<file path="config.mk">
export PLATFORM = ihp-sg13g2
export DESIGN_NAME = trace_stack_ctrl
export DESIGN_NICKNAME = d
export VERILOG_FILES = /design/src/rtl/trace_stack_ctrl.sv
export SDC_FILE = /design/constraint.sdc
export NUM_CORES = 2
export LEC_CHECK = 0
export ABC_CLOCK_PERIOD_IN_PS = 1700
export CAP_MARGIN = 20
export CORE_MARGIN = 20
export CORE_UTILIZATION = 55
export DETAILED_ROUTE_END_ITERATION = 10
export DONT_BUFFER_PORTS = 1
export GPL_TIMING_DRIVEN = 0
export PLACE_DENSITY = 0.74
export SKIP_CTS_REPAIR_TIMING = 1
export SLEW_MARGIN = 30
export SYNTH_ARGS = -nofsm -noshare
export SYNTH_HDL_FRONTEND = slang
export SYNTH_SLANG_ARGS = --single-unit
export TNS_END_PERCENT = 30
</file>
<file path="constraint.sdc">
create_clock -name clk -period 1.7 [get_ports clk]
set_input_delay 0.085 -clock clk [delete_from_list [all_inputs] [get_ports clk]]
set_output_delay 0.085 -clock clk [all_outputs]
set_load 0.05 [all_outputs]
</file>
<file path="src/rtl/trace_stack_ctrl.sv">
// Assignment-trail stack for the DPLL core: records decision/forced entries
// and streams them back on backtrack until the latest decision is removed.
module trace_stack_ctrl #(
    parameter int DEPTH = 128,
    parameter int VAR_W = 9,
    parameter int CNT_W = $clog2(DEPTH + 1)
) (
    input  logic             clk,
    input  logic             reset,
    input  logic             clear,
    input  logic             push_valid,
    output logic             push_ready,
    input  logic             push_type,
    input  logic             push_val,
    input  logic [VAR_W-1:0] push_var,
    input  logic             bt_start,
    output logic             bt_busy,
    output logic             out_valid,
    input  logic             out_ready,
    output logic             out_type,
    output logic             out_val,
    output logic [VAR_W-1:0] out_var,
    output logic             out_last,
    output logic             out_unsat,
    output logic             unsat_empty,
    output logic [CNT_W-1:0] count,
    output logic [CNT_W-1:0] level,
    output logic             full,
    output logic             empty,
    output logic             overflow
);

    localparam int IDX_W = (DEPTH > 1) ? $clog2(DEPTH) : 1;
    localparam int ENT_W = VAR_W + 2;

    typedef enum logic {IDLE, BT} state_t;

    state_t           state;
    logic [ENT_W-1:0] stack [DEPTH];
    logic [ENT_W-1:0] top_ent;
    logic [ENT_W-1:0] next_ent;
    logic [IDX_W-1:0] top_idx;
    logic [IDX_W-1:0] next_idx;
    logic [IDX_W-1:0] wr_idx;
    logic             push_fire;
    logic             pop_fire;

    assign full       = (count == CNT_W'(DEPTH));
    assign empty      = (count == '0);
    assign bt_busy    = (state == BT);
    assign push_ready = (state == IDLE) && !full && !bt_start && !clear;
    assign push_fire  = push_valid && push_ready;
    assign pop_fire   = out_valid && out_ready;

    assign top_idx  = IDX_W'(count - CNT_W'(1));
    assign next_idx = IDX_W'(count - CNT_W'(2));
    assign wr_idx   = IDX_W'(count);
    assign top_ent  = stack[top_idx];
    assign next_ent = stack[next_idx];

    // Entry layout: {type, val, var}; contents need no reset.
    always_ff @(posedge clk) begin
        if (push_fire) begin
            stack[wr_idx] <= {push_type, push_val, push_var};
        end
    end

    always_ff @(posedge clk or negedge reset) begin
        if (!reset) begin
            state       <= IDLE;
            count       <= '0;
            level       <= '0;
            out_valid   <= 1'b0;
            out_type    <= 1'b0;
            out_val     <= 1'b0;
            out_var     <= '0;
            out_last    <= 1'b0;
            out_unsat   <= 1'b0;
            unsat_empty <= 1'b0;
            overflow    <= 1'b0;
        end else begin
            unsat_empty <= 1'b0;
            if (clear) begin
                state     <= IDLE;
                count     <= '0;
                level     <= '0;
                out_valid <= 1'b0;
                out_last  <= 1'b0;
                out_unsat <= 1'b0;
                overflow  <= 1'b0;
            end else begin
                unique case (state)
                    IDLE: begin
                        if (push_valid && full) begin
                            overflow <= 1'b1;
                        end
                        if (bt_start) begin
                            if (!empty) begin
                                state     <= BT;
                                out_valid <= 1'b1;
                                out_type  <= top_ent[ENT_W-1];
                                out_val   <= top_ent[ENT_W-2];
                                out_var   <= top_ent[VAR_W-1:0];
                                out_last  <= !top_ent[ENT_W-1]
                                             || (count == CNT_W'(1));
                                out_unsat <= top_ent[ENT_W-1]
                                             && (count == CNT_W'(1));
                            end else begin
                                unsat_empty <= 1'b1;
                            end
                        end else if (push_fire) begin
                            count <= count + CNT_W'(1);
                            if (!push_type) begin
                                level <= level + CNT_W'(1);
                            end
                        end
                    end
                    BT: begin
                        if (pop_fire) begin
                            count <= count - CNT_W'(1);
                            if (!out_type) begin
                                level <= level - CNT_W'(1);
                            end
                            // Chain straight into the next entry to keep 1/cycle.
                            if (!out_last) begin
                                out_type  <= next_ent[ENT_W-1];
                                out_val   <= next_ent[ENT_W-2];
                                out_var   <= next_ent[VAR_W-1:0];
                                out_last  <= !next_ent[ENT_W-1]
                                             || (count == CNT_W'(2));
                                out_unsat <= next_ent[ENT_W-1]
                                             && (count == CNT_W'(2));
                            end else begin
                                out_valid <= 1'b0;
                                out_last  <= 1'b0;
                                out_unsat <= 1'b0;
                                state     <= IDLE;
                            end
                        end
                    end
                    default: state <= IDLE;
                endcase
            end
        end
    end

endmodule

</file>
==> results.json <==
{
  "status": "finished with violations",
  "violations": "max-fanout violations, negative setup slack",
  "reg2reg_from": "count[4]",
  "crit_path_end": "out_val",
  "tap_cells": 0,
  "cap_viol_max_count": 0,
  "wl_metal2_um": 212900,
  "synthSimpleGateAreaFrac_pct": 4.762,
  "synth_compound_area_share_pct": 2.078,
  "metal3_length_um": 269300,
  "track_usage_pct": 24.90,
  "cts_tree": "done",
  "yosys-top-cells-area": "dfrbpq_1 (48%), mux4_1 (19%), mux2_1 (19%)",
  "yosysWarnings": 1,
  "rsz0062_at_grt": "yes",
  "syn_to_final_growth_pct": 24.10,
  "die_width_um": 558.0,
  "drv_fanout": 3,
  "placed_area_mm2": 0.1625,
  "num_vias": 66420,
  "grt_pass1_wl_um": 768400,
  "timing.critical_path.mode_cell": "buf_2",
  "antenna_found_initial": 6,
  "min_period_ns": 2.886,
  "std_cell_rows": 136,
  "finalWeightedCongestion": 0.7421,
  "cts-root-buf": "buf_16",
  "yosysMostFrequentCell": "mux2_1",
  "synth-main-ff-cell": "dfrbpq_1",
  "setup_ws_ns": -1.186,
  "setup_viol": 1440,
  "cp_num_cells": 14,
  "port_buffers": 0,
  "path_cells": "buf_2 > inv_1 > buf_4 > buf_2 > nand4_1 > buf_4 > buf_8 > buf_2 > xnor2_1 > buf_2 > buf_1 > nand3_1 > nand4_1 > nand4_1",
  "drtPass1Iterations": 8,
  "min_from": "push_var[7]",
  "synth_mux_area_share_pct": 38.38,
  "numClockSinks": 1441,
  "worstSetupStartpoint": "count[4]",
  "via_per_inst": 8.392,
  "clock-skew-final_ns": 0.01547,
  "n_fill_cell": 10600,
  "peakVddDrop_v": 0.02303,
  "final_area_mm2": 0.1831,
  "crit_arrival_ns": 3.21,
  "cpPeakStageDelay_ns": 0.46,
  "io_pins": 53,
  "nets": 7916,
  "antenna_left": 0,
  "cts_max_path_buffers": 4,
  "syn_avg_cell_area_um2": 26.67,
  "critical_path_class": "flip-flop to flip-flop",
  "synth_area_mm2": 0.1476,
  "path_clk_slew_ns": 0.03,
  "yosysSeqAreaShare_pct": 47.84,
  "worstSkewPairLatency_ns": 0.46,
  "grt_max_degree": 34,
  "whs_ns": 0.09607,
  "path_max_fanout": 8,
  "drive_gt1_share_pct": 16.12,
  "leakagePower_nw": 6864,
  "synthDistinctLibCells": 38,
  "worstSetupEndpointType": "flip-flop",
  "dr_wl_metal4_um": 114400,
  "synth_top_cell_by_area": "dfrbpq_1",
  "cp-start-kind": "flip-flop",
  "drt_wl_total_um": 626500,
  "numCtsBuffers": 230,
  "drc": 0,
  "htree_levels": 5,
  "r2r_slack_ns": -1.19,
  "syn_inst": 5533,
  "synth_common_cells": "mux2_1 (1,557), dfrbpq_1 (1,441), mux4_1 (745), nand2_1 (252), buf_8 (218)",
  "cpMaxStageDelayCell": "nand3_1",
  "ff2ff_path_depth": 14,
  "synth-xor-area-share_pct": 0.1771,
  "initial_core_util_pct": 55.48,
  "gr-total-overflow": 0,
  "die_area_mm2": 0.3113,
  "synth_comb_area_leader": "multiplexers",
  "r2r-end": "out_val",
  "synth_top_area_share_pct": 47.84,
  "fp.dieH_um": 558.0,
  "max_freq_ghz": 0.3466,
  "relSlewSlack_pct": 66.27,
  "multi_input_area_mm2": 0.06719,
  "hold_class": "input pin to flip-flop",
  "worst-path-buf-inv": 9,
  "regArea_mm2": 0.07061,
  "wl_per_cell_um": 79.16,
  "coreArea_mm2": 0.2660,
  "hold_violations": 0,
  "maxSlewViolCount": 0,
  "cp.required_ns": 2.02,
  "hpwl_um": 492800,
  "cpLargestDelayFamily": "buffers and inverters",
  "grt_pass1_vias": 59300,
  "power_per_cell_area_mw_per_mm2": 750.7,
  "synth-seq-cells": 1441,
  "drt_iter0_drc": 10060,
  "worstMarginPinSlew_ns": 0.8456,
  "fin_crit_sh_pct": 169.7
}
-- metrics by stage --
step	utilization (%)	total power [mW]	setup TNS (ns)	worst slack, ns	cells
2_1_floorplan	-	75.03	-0.5015	-0.1335	6940
3_3_place_gp	59.37	92.28	-690.07	-1.438	6940
3_5_place_dp	61.10	97.41	-3629.93	-3.682	7526
4_1_cts	65.23	128.5	-3654.36	-3.728	7769
5_1_grt	68.84	136.5	-1110.17	-1.185	7915
6_report	68.84	137.5	-987.29	-1.186	7915
-- state kept, by name, indices dropped and copies added (netlist names), 8 cells and up --
register  flops
stack      1408
level         8
out_var       9
count         8
-- worst min-delay path by stage --
stage	end	slack, ns	cells past startpoint
final	stack[47][7]	0.1	3
after global routing	stack[58][8]	0.0003	3
after CTS	level[1]	-0.36	0
after detailed placement	level[6]	0.21	0
after global placement	level[7]	0.21	0
after floorplan	bt_busy	0.18	0
-- cell families after synthesis --
logic type,count (synthesis)
simple gates,791
mux,2302
buf+inv,686
flops,1441
other cells,1
xor+xnor,18
compound gates,294
-- cell usage in the layout (no fill, tap or decap), types with 6 or more instances in the layout --
master	count
mux2_1	1554
dfrbpq_1	1433
tiehi	1408
mux4_1	745
buf_1	506
buf_8	403
buf_16	385
nand2_1	238
buf_4	213
nand3_1	130
buf_2	118
o21ai_1	115
nor2_2	78
nor2_1	66
a21oi_1	64
a221oi_1	48
and2_1	45
a22oi_1	42
nand2_2	40
nand2b_1	37
nand4_1	34
nor3_1	33
or2_1	21
inv_1	20
xnor2_1	17
a21o_1	16
nor2b_1	15
and3_1	12
dlygate4sd3_1	10
nor3_2	9
a21oi_2	9
dfrbpq_2	8
nand3b_1	7
or3_1	6
-- power by group --
part | internal [mW] | switching [mW] | total [mW]
sequential | 48.7 | 1.69 | 50.4
clock | 20.7 | 11.3 | 32.0
combinational | 24.5 | 30.5 | 55.0
total | 93.9 | 43.5 | 137
-- layout make-up --
type / instances / share of cell area, %
antenna: 5 / 0.01486
buffer: 665 / 6.714
clock buffer: 242 / 5.994
clock inverter: 1 / 0.002972
inverter: 20 / 0.06044
multi-input combinational: 3405 / 36.69
sequential: 1441 / 38.56
tie: 1408 / 5.580
timing repair buffer: 728 / 6.387
-- per-layer routing --
metal | vias to the layer above | global-route usage [%] | share of wire, %
Metal1 | 26320 | - | -
Metal2 | 31950 | 45.34 | 34
Metal3 | 6748 | 39.62 | 43
Metal4 | 1410 | 12.39 | 18
Metal5 | - | 3.496 | 4.8
-- tightest hold or removal path, stage by stage --
cell and delay [ns]:
buf_1 0.18, buf_1 0.14, mux2_1 0.11
Power figures use the tool's default switching activity.
